$ cat src/rtl/immgen.sv
// RV32I immediate generator: opcode-driven format decode with a combinational
// immediate for the single-cycle path and a registered copy for later consumers.
module immgen (
  input  logic        clk,
  input  logic        rst_n,
  input  logic [31:0] inst,
  output logic [31:0] imm_out,
  output logic [2:0]  imm_type,
  output logic [31:0] imm_q,
  output logic [2:0]  imm_type_q
);

  localparam logic [6:0] OP_LOAD   = 7'b0000011;
  localparam logic [6:0] OP_IMM    = 7'b0010011;
  localparam logic [6:0] OP_JALR   = 7'b1100111;
  localparam logic [6:0] OP_SYSTEM = 7'b1110011;
  localparam logic [6:0] OP_STORE  = 7'b0100011;
  localparam logic [6:0] OP_BRANCH = 7'b1100011;
  localparam logic [6:0] OP_LUI    = 7'b0110111;
  localparam logic [6:0] OP_AUIPC  = 7'b0010111;
  localparam logic [6:0] OP_JAL    = 7'b1101111;

  localparam logic [2:0] T_NONE = 3'd0;
  localparam logic [2:0] T_I    = 3'd1;
  localparam logic [2:0] T_S    = 3'd2;
  localparam logic [2:0] T_SB   = 3'd3;
  localparam logic [2:0] T_U    = 3'd4;
  localparam logic [2:0] T_UJ   = 3'd5;

  logic [6:0] opcode_s;
  assign opcode_s = inst[6:0];

  // Format decode and immediate assembly; funct3/funct7 never participate.
  always_comb begin
    imm_out  = 32'd0;
    imm_type = T_NONE;
    case (opcode_s)
      OP_LOAD, OP_IMM, OP_JALR, OP_SYSTEM: begin
        imm_out  = {{20{inst[31]}}, inst[31:20]};
        imm_type = T_I;
      end
      OP_STORE: begin
        imm_out  = {{20{inst[31]}}, inst[31:25], inst[11:7]};
        imm_type = T_S;
      end
      OP_BRANCH: begin
        imm_out  = {{19{inst[31]}}, inst[31], inst[7], inst[30:25], inst[11:8], 1'b0};
        imm_type = T_SB;
      end
      OP_LUI, OP_AUIPC: begin
        imm_out  = {inst[31:12], 12'd0};
        imm_type = T_U;
      end
      OP_JAL: begin
        imm_out  = {{11{inst[31]}}, inst[31], inst[19:12], inst[20], inst[30:21], 1'b0};
        imm_type = T_UJ;
      end
      default: begin
        imm_out  = 32'd0;
        imm_type = T_NONE;
      end
    endcase
  end

  // Registered copy, loaded every cycle; reset clears only this copy.
  always_ff @(posedge clk or negedge rst_n) begin
    if (!rst_n) begin
      imm_q      <= 32'd0;
      imm_type_q <= 3'd0;
    end else begin
      imm_q      <= imm_out;
      imm_type_q <= imm_type;
    end
  end

endmodule

$ cat config.mk
export PLATFORM = ihp-sg13g2
export DESIGN_NAME = immgen
export DESIGN_NICKNAME = d
export VERILOG_FILES = /design/src/rtl/immgen.sv
export SDC_FILE = /design/constraint.sdc
export NUM_CORES = 1
export LEC_CHECK = 0
export ABC_CLOCK_PERIOD_IN_PS = 1050
export BUFFER_PORTS_ARGS = -buffer_cell sg13g2_buf_4
export CAP_MARGIN = 40
export CORE_ASPECT_RATIO = 1.5
export CORE_MARGIN = 22
export CORE_UTILIZATION = 38
export CTS_CLUSTER_SIZE = 7
export DETAILED_ROUTE_END_ITERATION = 6
export PLACE_DENSITY = 0.82
export SLEW_MARGIN = 40
export SYNTH_ARGS = -nofsm -noshare
export SYNTH_HDL_FRONTEND = slang
export SYNTH_SLANG_ARGS = --single-unit
$ cat constraint.sdc
create_clock -name clk -period 1.05 [get_ports clk]
set_input_delay 0.0525 -clock clk [delete_from_list [all_inputs] [get_ports clk]]
set_output_delay 0.0525 -clock clk [all_outputs]
set_load 0.01 [all_outputs]
==> results.ini, run 1 <==
[yosys]
synthesis.area_um2 = 2570
synth_common_cells = dfrbpq_1 (35), a21o_1 (19), o21ai_1 (10)
synth_seq_cells = 35
yosysTopAreaCellShare_pct = 66.6
synth.most_common_cell = dfrbpq_1
ys_top_cells_by_area = dfrbpq_1 (67%), a21o_1 (9.4%), o21ai_1 (3.5%)
ys.flop_type = dfrbpq_1
avgSynthCellArea_um2 = 22.2
ys_warn_count = 1
syn_inst = 116
yosysSeqAreaShare_pct = 66.6
ys_types = 23
yosysTopAreaCell = dfrbpq_1
syn_nets = 150

[global_route]
antenna_found_initial = 0
grt_start_max_net_pins = 9
grt_overflow = 0
grt_pass1_vias = 1327
grt_first_pass_wirelength_um = 11200
track_usage_pct = 7.02

[routing]
firstDrtPassIters = 4
wl_per_cell_um = 31.9
drt-initial-drc-count = 101
ant_nets = 0
wl_um = 8100
dr_total_vias = 1335
drt-vias-per-instance = 5.26
drc = 0

[cts]
cts_num_sinks = 35
clk_path_buf_depth = 2
cts_tree = built
clkSlewWorstSetupHoldPaths_ps = 40
numCtsBuffers = 9
h-tree-depth = 3
cts_root_buf = buf_4

[critical_path]
worstPathRequired_ps = 1000
cpMaxStageDelayCell = nand3_1
cp_max_fo = 7
cp.buffers_inverters = 4
crit_path_cell_trace = buf_4 > nand3_1 > nor4_2 > buf_2 > buf_2 > a21o_1 > buf_4
startpoint_type = primary input
cp-end-kind = output port
crit_type = primary input to output port
critPathArrivalTime_ps = 960
crit_path_max_incr_delay_ps = 160
path_delay_family = buffers and inverters

[timing]
max_slew_margin_pct = 92.1
tightest_slew_ps = 199
slew_viol_final = 0
period_share_pct = 96.6
fin_crit_ps = 1010
finalSetupViolCount = 0
holdWs_ps = 18.9
rsz0062_at_grt = yes
drv_fanout = 0
hold_viol = 0
max_freq_ghz = 0.986

[floorplanning]
core_area_um2 = 6560
fp.dieArea_um2 = 16100
io_pins = 104
start_util_pct = 39.2
rows = 26
die_y_um = 145
tapCellCount = 0
dieWidth_um = 111

[power]
p_comb_share_pct = 9.6
intPower_w = 0.00232
p_leak_nw = 176
p_per_area_nw_per_um2 = 617
pwr-share-clk_pct = 23.2
vdd_drop_max_v = 0.00392
switching_power_w = 0.000419
sw_frac_of_total_pct = 15.3
p_seq_share_pct = 67.3

[flow_run]
max_cap_viol_count = 0

[final_layout]
syn_to_final_growth_pct = 72.2
final_cells = 254
final_util_pct = 67.6
antennaDiodeCount = 0
nets = 285
layout-drive-gt1-share_pct = 49.2

[placed_design]
io_buffers = 103
gp_congestion = 0.586
hpwlAfterDp_um = 6720
placed_cells = 227

[outcome]
status = complete, no violations

[hold_path]
holdCritPathClass = primary input to flop

cell type report:
cell class,count,area (um2)
clock buffer,9,131
multi-input combinational,68,731
sequential,35,1710
inverter,8,43.5
clock inverter,5,27.2
timing repair buffer,129,1780
fill,322,2130
worst min-delay path, delay by kind of cell:
kind / cells / cell delay (ps)
buffers and inverters: 1 / 50
AOI/OAI and AO/OA: 1 / 60
and+or+nand+nor: 1 / 30
registers in the layout, summed over array words and instances (netlist names):
signal      flops
imm_q          32
imm_type_q      3
metrics by stage:
step,total power [W],TNS [ps],instance area [um2],setup slack [ps]
floorplan,0.00192,0,2570,192
global placement,0.00209,0,4090,51.4
detailed placement,0.00210,-3.37,4090,-3.37
CTS,0.00274,0,4350,40.8
global route,0.00282,-132,4430,-36.3
finish,0.00274,0,4430,35.6
final timing paths:
kind / from / endpoint / slack (ps) / cells past startpoint
worst min-delay path: inst[8] / imm_q[1] / 20 / 3
max in group asynchronous: rst_n / imm_q[24] / 670 / 3
worst max-delay path: inst[1] / imm_out[29] / 40 / 7
min in group asynchronous: rst_n / imm_q[8] / 50 / 1
power by group through the flow:
| stage | clock network [W] | logic [W] | registers [W] |
|---|---|---|---|
| finish | 0.000633 | 0.000262 | 0.00184 |
| global route | 0.000706 | 0.000278 | 0.00184 |
| CTS | 0.000648 | 0.000253 | 0.00184 |
| detailed placement | 0 | 0.000238 | 0.00186 |
| global placement | 0 | 0.000234 | 0.00186 |
| floorplan | 0 | 0.0000551 | 0.00187 |
routing by layer:
layer   vias up  track usage, %  wire length (um)
Metal3       32            8.13              2700
Metal1      696               -                 -
Metal2      607            21.6              5280
Metal5        -               0                 0
Metal4        0               0               118
cells in the final DEF, fill, tap and decap left out:
master and n:
buf_4 110, dfrbpq_1 35, a21o_1 19, inv_1 13
buf_1 13, o21ai_1 10, nand2_1 8, and2_1 7
dlygate4sd3_1 6, buf_2 6, nand3_1 3, nand3b_1 3
buf_8 3, a21oi_2 2, nor2_1 2, a22oi_1 2
a21oi_1 2, and2_2 1, nor2_2 1, and4_1 1
nor4_2 1, or2_1 1, nand2b_1 1, nand4_1 1
a21o_2 1, or3_1 1, xor2_1 1
repair_timing:
action	CTS	global route
endpoints found under the setup margin	1	22
setup buffers	0	7
pin swaps	0	6
hold buffers	6	0
gates resized for setup	1	6
endpoints found under the hold margin	6	0
logic make-up (layout without fill, tap and decap cells):
family	Yosys count	after routing	synth area share [%]
AO/OA/AOI/OAI	36	36	16.1
buffers and inverters	13	151	5.01
AND/OR/NAND/NOR	31	31	11.6
XOR/XNOR	1	1	0.564
flip-flops	35	35	66.6
(Power assumes the default switching activity.)
==> inputs of run 2 (changes only) <==
--- a/config.mk
+++ b/config.mk
@@ -10,10 +10,10 @@
 export CAP_MARGIN = 40
 export CORE_ASPECT_RATIO = 1.5
 export CORE_MARGIN = 22
-export CORE_UTILIZATION = 38
+export CORE_UTILIZATION = 30
 export CTS_CLUSTER_SIZE = 7
 export DETAILED_ROUTE_END_ITERATION = 6
-export PLACE_DENSITY = 0.82
+export PLACE_DENSITY = 0.69
 export SLEW_MARGIN = 40
 export SYNTH_ARGS = -nofsm -noshare
 export SYNTH_HDL_FRONTEND = slang
==> run 2 against run 1 <==
Net effect: sequential share of layout area decreased by 0.35 points; non-clock buffer count increased by 7; sequential cell count unchanged; worst hold slack improved by 8.5 ps; routed wire length decreased by 1.6%; design area increased by 0.90%; clock-buffer cell count unchanged; combinational power decreased by 3%; first-iteration DRC count decreased by 68%; via count about the same; critical path depth increased by 1; die area increased by 17%; critical path type unchanged; critical endpoint unchanged; largest cell class unchanged; largest power group unchanged.
==> results.ini, run 2 (synthesis gave the netlist of run 1 again) <==
[outcome]
status = complete, no violations

[timing]
slew_viol_final = 0  ; unchanged
finalSetupViolCount = 0  ; unchanged
fin_crit_ps = 1000  ; -12.4 ps
rsz0062_at_grt = yes
holdWs_ps = 27.5  ; +8.51 ps
hold_viol = 0  ; unchanged
drv_fanout = 0  ; unchanged
max_freq_ghz = 0.998  ; +1.2%
period_share_pct = 95.4  ; -1.2 points
max_slew_margin_pct = 91.0  ; -1.1 points
tightest_slew_ps = 226  ; +27.7 ps

[floorplanning]
tapCellCount = 0  ; unchanged
fp.dieArea_um2 = 18800  ; +17%
core_area_um2 = 8260  ; +26%
dieWidth_um = 120  ; +7.6%
die_y_um = 157  ; +8.7%
start_util_pct = 31.1  ; -8.1 points
io_pins = 104  ; unchanged
rows = 29  ; +12%

[routing]
drt-initial-drc-count = 32  ; -68%
metal4WireLength_um = 4  ; -97%
wl_metal3_um = 2800  ; +3.6%
wl_metal2_um = 5170  ; -2.2%
wl_per_cell_um = 30.5  ; -4.3%
drc = 0  ; unchanged
ant_nets = 0  ; unchanged
dr_total_vias = 1336  ; +0.075%
drt-vias-per-instance = 5.12  ; -2.6%
firstDrtPassIters = 4  ; unchanged
wl_um = 7970  ; -1.6%

[final_layout]
final_cell_mix = buf_4 (113), dfrbpq_1 (35), buf_1 (21)
layout-drive-gt1-share_pct = 47.5  ; -1.7 points
largest_register_ff_count = 32  ; unchanged
largestRegisters = imm_q (32), imm_type_q (3)
final_cells = 261  ; +2.8%
seq_area_um2 = 1710  ; unchanged
syn_to_final_growth_pct = 73.8
nets = 292  ; +2.5%
largest-register = imm_q
final_util_pct = 54.1  ; -13 points
finish.instance_area_um2 = 4470  ; +0.90%
multi_input_area_um2 = 735  ; +0.50%
antennaDiodeCount = 0  ; unchanged
mostFrequentLayoutCell = buf_4
fill_cells = 461  ; +43%

[critical_path]
cp-end-kind = output port
startpoint_type = primary input
cpMostUsedCell = buf_4
cpMaxStageDelayCell = nand4_1
worstPathRequired_ps = 1000  ; about the same
crit_path_cell_trace = buf_4 > and2_1 > nand4_1 > buf_1 > a21oi_2 > buf_2 > a21o_1 > buf_4
crit_path_max_incr_delay_ps = 140  ; -20 ps
cp_max_fo = 5  ; -2
startpoint = inst[1]
critPathArrivalTime_ps = 950  ; about the same
endpoint = imm_out[29]
crit_type = primary input to output port

[power]
p_leak_nw = 276  ; +57%
p_per_area_nw_per_um2 = 609  ; -1.3%
vdd_drop_max_v = 0.00615  ; +57%
power.total_w = 0.00272  ; -0.45%

[cts]
clk_path_buf_depth = 2  ; unchanged
clkSlewWorstSetupHoldPaths_ps = 40  ; about the same
cts_tree = built
h-tree-depth = 3  ; unchanged
cts_num_sinks = 35  ; unchanged
numCtsBuffers = 9  ; unchanged
cts_root_buf = buf_4

[global_route]
metal2_usage_pct = 17.7  ; -3.9 points
grt_pass1_vias = 1302  ; -1.9%
grt_start_max_net_pins = 9  ; unchanged
grt_first_pass_wirelength_um = 10800  ; -3.5%
gr-max-usage-layer = Metal2
antenna_found_initial = 0  ; unchanged
track_usage_pct = 5.83  ; -1.2 points
use_metal3_pct = 7.05  ; -1.1 points
grt_overflow = 0  ; unchanged
metal4_usage_pct = 0  ; unchanged

[placed_design]
hpwlAfterDp_um = 6750  ; +0.57%
gp_congestion = 0.552  ; -5.8%
io_buffers = 103  ; unchanged
placed_cells = 230  ; +1.3%
placed_area_um2 = 4100  ; +0.35%

[hold_path]
holdCritPathClass = primary input to async pin

[flow_run]
max_cap_viol_count = 0  ; unchanged

-- run 2: critical path: cells and delay by family --
kind            cells  cell delay [ps]
buf+inv             4              430
simple gates        2              260
compound gates      2              210
-- run 2: layout make-up --
type / instances / area share [%]
Clock buffer: 9 / 2.92
Clock inverter: 5 / 0.609
Inverter: 8 / 0.974
Multi-Input combinational cell: 68 / 16.4
Sequential cell: 35 / 38.4
Timing Repair Buffer: 136 / 40.7
-- run 2: worst min path at each step --
stage	start	end	depth (start not counted)
global placement	inst[25]	imm_q[5]	2
floorplan	rst_n	imm_q[0]	0
detailed placement	inst[27]	imm_q[7]	2
finish	rst_n	imm_q[17]	1
global route	inst[14]	imm_q[14]	2
CTS	inst[26]	imm_q[6]	2
-- run 2: timing repair --
| item | in CTS | in global routing |
|---|---|---|
| hold buffers | 4 | 2 |
| setup buffers | 0 | 11 |
| endpoints found under the hold margin | 4 | 2 |
| setup endpoints to repair | 0 | 20 |
| resized for setup | 0 | 7 |
-- run 2: layer usage --
layer | vias up | part of all wire [%]
Metal3 | 2 | 35
Metal4 | 0 | 0.050
Metal2 | 620 | 65
Metal1 | 714 | -
Metal5 | - | 0
-- run 2: through the flow --
| stage | setup TNS, ps | worst slack (ps) |
|---|---|---|
| floorplan | 0 | 192 |
| global route | -138 | -31.4 |
| finish | 0 | 48.1 |
| global placement | 0 | 39.6 |
| detailed placement | 0 | 36.8 |
| CTS | 0 | 24.6 |
-- run 2: power by group --
group / total (W) / switching (W) / internal (W)
combinational: 0.000254 / 0.000106 / 0.000148
sequential: 0.00184 / 0.00000520 / 0.00184
clock: 0.000630 / 0.000302 / 0.000328
==> inputs of run 3 (changes only) <==
--- a/config.mk
+++ b/config.mk
@@ -14,6 +14,7 @@
 export CTS_CLUSTER_SIZE = 7
 export DETAILED_ROUTE_END_ITERATION = 6
 export PLACE_DENSITY = 0.69
+export SETUP_SLACK_MARGIN = 0.15
 export SLEW_MARGIN = 40
 export SYNTH_ARGS = -nofsm -noshare
 export SYNTH_HDL_FRONTEND = slang
==> run 3 against run 2 <==
Net effect: final cell count rose by 11%; worst setup slack improved by 26 ps; sequential power about the same; clock-buffer cell count unchanged; sequential share of layout area fell by 3.4 points; first-iteration DRC count is 63% higher; fmax rose by 2.6%; largest power group unchanged.
==> results.ini, run 3 (synthesis gave the netlist of run 1 again) <==
[final_layout]
syn_to_final_growth_pct = 90.8
finish.instance_area_um2 = 4910  ; +9.8%
antennaDiodeCount = 0  ; unchanged
largestRegisters = imm_q (32), imm_type_q (3)
final_cell_mix = buf_4 (98), buf_1 (41), dfrbpq_1 (35)
layout-drive-gt1-share_pct = 48.1  ; +0.59 points
largest_register_ff_count = 32  ; unchanged
mostFrequentLayoutCell = buf_4
largest-register = imm_q
nets = 320  ; +9.6%

[timing]
max_freq_ghz = 1.02  ; +2.6%
slew_viol_final = 0  ; unchanged
post-route-worst-setup-slack_ps = 73.7  ; +25.7 ps
tightest_slew_ps = 226  ; +0.0997 ps
hold_viol = 0  ; unchanged
setup-tns-final_ps = 0  ; unchanged
max_slew_margin_pct = 91.0  ; about the same
fin_crit_ps = 976  ; -25.7 ps
rsz0062_at_grt = yes
drv_fanout = 0  ; unchanged
period_share_pct = 93.0  ; -2.4 points
holdWs_ps = 28.0  ; +0.524 ps
finalSetupViolCount = 0  ; unchanged

[routing]
wl_metal2_um = 5450  ; +5.6%
firstDrtPassIters = 4  ; unchanged
wl_um = 8550  ; +7.2%
wl_metal3_um = 2840  ; +1.3%
metal4WireLength_um = 256  ; +6300%
ant_nets = 0  ; unchanged
wl_per_cell_um = 29.6  ; -3.1%
drc = 0  ; unchanged
drt-initial-drc-count = 52  ; +63%
dr_total_vias = 1483  ; +11%
drt-vias-per-instance = 5.13  ; +0.25%

[critical_path]
worstPathRequired_ps = 1000  ; about the same
critPathArrivalTime_ps = 920  ; -30 ps
cp-end-kind = output port
startpoint_type = primary input
cp_max_fo = 4  ; -1
crit_type = primary input to output port
startpoint = inst[1]

[floorplanning]
dieWidth_um = 120  ; unchanged
start_util_pct = 31.1  ; unchanged
fp.dieArea_um2 = 18800  ; unchanged
rows = 29  ; unchanged
io_pins = 104  ; unchanged
core_area_um2 = 8260  ; unchanged
die_y_um = 157  ; unchanged
tapCellCount = 0  ; unchanged

[power]
vdd_drop_max_v = 0.00541  ; -12%
power.total_w = 0.00277  ; +1.7%
p_leak_nw = 259  ; -5.9%
p_per_area_nw_per_um2 = 565  ; -7.3%

[cts]
cts_root_buf = buf_4
numCtsBuffers = 9  ; unchanged
clkSlewWorstSetupHoldPaths_ps = 40  ; about the same
cts_tree = built
h-tree-depth = 3  ; unchanged
clk_path_buf_depth = 2  ; unchanged
cts_num_sinks = 35  ; unchanged

[global_route]
grt_start_max_net_pins = 9  ; unchanged
grt_first_pass_wirelength_um = 11400  ; +5.2%
grt_pass1_vias = 1391  ; +6.8%
grt_overflow = 0  ; unchanged
track_usage_pct = 6.09  ; +0.27 points
antenna_found_initial = 0  ; unchanged

[flow_run]
max_cap_viol_count = 0  ; unchanged

[placed_design]
gp_congestion = 0.552  ; unchanged
pre_cts_ws_ps = 36.8  ; unchanged
io_buffers = 103  ; unchanged
hpwlAfterDp_um = 6750  ; unchanged
placed_area_um2 = 4100  ; unchanged

[hold_path]
holdCritPathClass = primary input to async pin

[outcome]
status = complete, no violations

==> run 3: cell types whose count changed in the layout (fill, tap and decap cells not counted), sizes merged <==
| cell | delta |
|---|---|
| buf | +29 |
| dlygate4sd3 | -1 |
==> run 3: how the worst max path moves through the flow <==
stage                  endpoint  cells after the start  slack (ps)
floorplan             imm_q[20]                      6         190
global placement    imm_out[25]                      7          40
detailed placement  imm_out[28]                      7          40
CTS                 imm_out[23]                      8         100
global route         imm_out[0]                      9           9
finish               imm_out[1]                      9          70
==> run 3: metal layers <==
metal   part of all wire, %  track usage, %  up-vias
Metal5                    0               0        -
Metal1                    -               -      769
Metal3                   33            7.17       40
Metal2                   64            18.8      674
Metal4                  3.0               0        0
==> run 3: report_power, final <==
part / switching (W) / internal (W) / total [W]
sequential: 0.00000511 / 0.00184 / 0.00184
clock: 0.000304 / 0.000328 / 0.000632
combinational: 0.000115 / 0.000184 / 0.000299
==> run 3: timing repair <==
| action | CTS | global route |
|---|---|---|
| setup buffers | 20 | 20 |
| pin swaps | 15 | 31 |
| endpoints found under the hold margin | 4 | 1 |
| setup endpoints to repair | 29 | 35 |
| gates resized for setup | 21 | 18 |
| hold buffers | 4 | 1 |
==> run 3: area by class of cell <==
| class | count | area [um2] |
|---|---|---|
| Timing Repair Buffer | 164 | 2240 |
| Clock inverter | 5 | 27.2 |
| Fill cell | 437 | 3350 |
| Sequential cell | 35 | 1710 |
| Multi-Input combinational cell | 68 | 753 |
| Inverter | 8 | 43.5 |
| Clock buffer | 9 | 131 |
==> run 3: critical path, cell delays in order <==
cell and delay [ps]:
buf_16 50, nand3_1 100, buf_1 100, buf_2 80, nor2_2 80, buf_2 110
a21oi_2 60, o21ai_1 160, buf_4 140
==> run 3: through the flow <==
stage | cells | utilization (%)
6_report | 289 | 59.4
5_1_grt | 289 | 59.4
4_1_cts | 268 | 55.9
3_5_place_dp | 230 | 49.7
3_3_place_gp | 230 | 49.7
2_1_floorplan | 116 | -
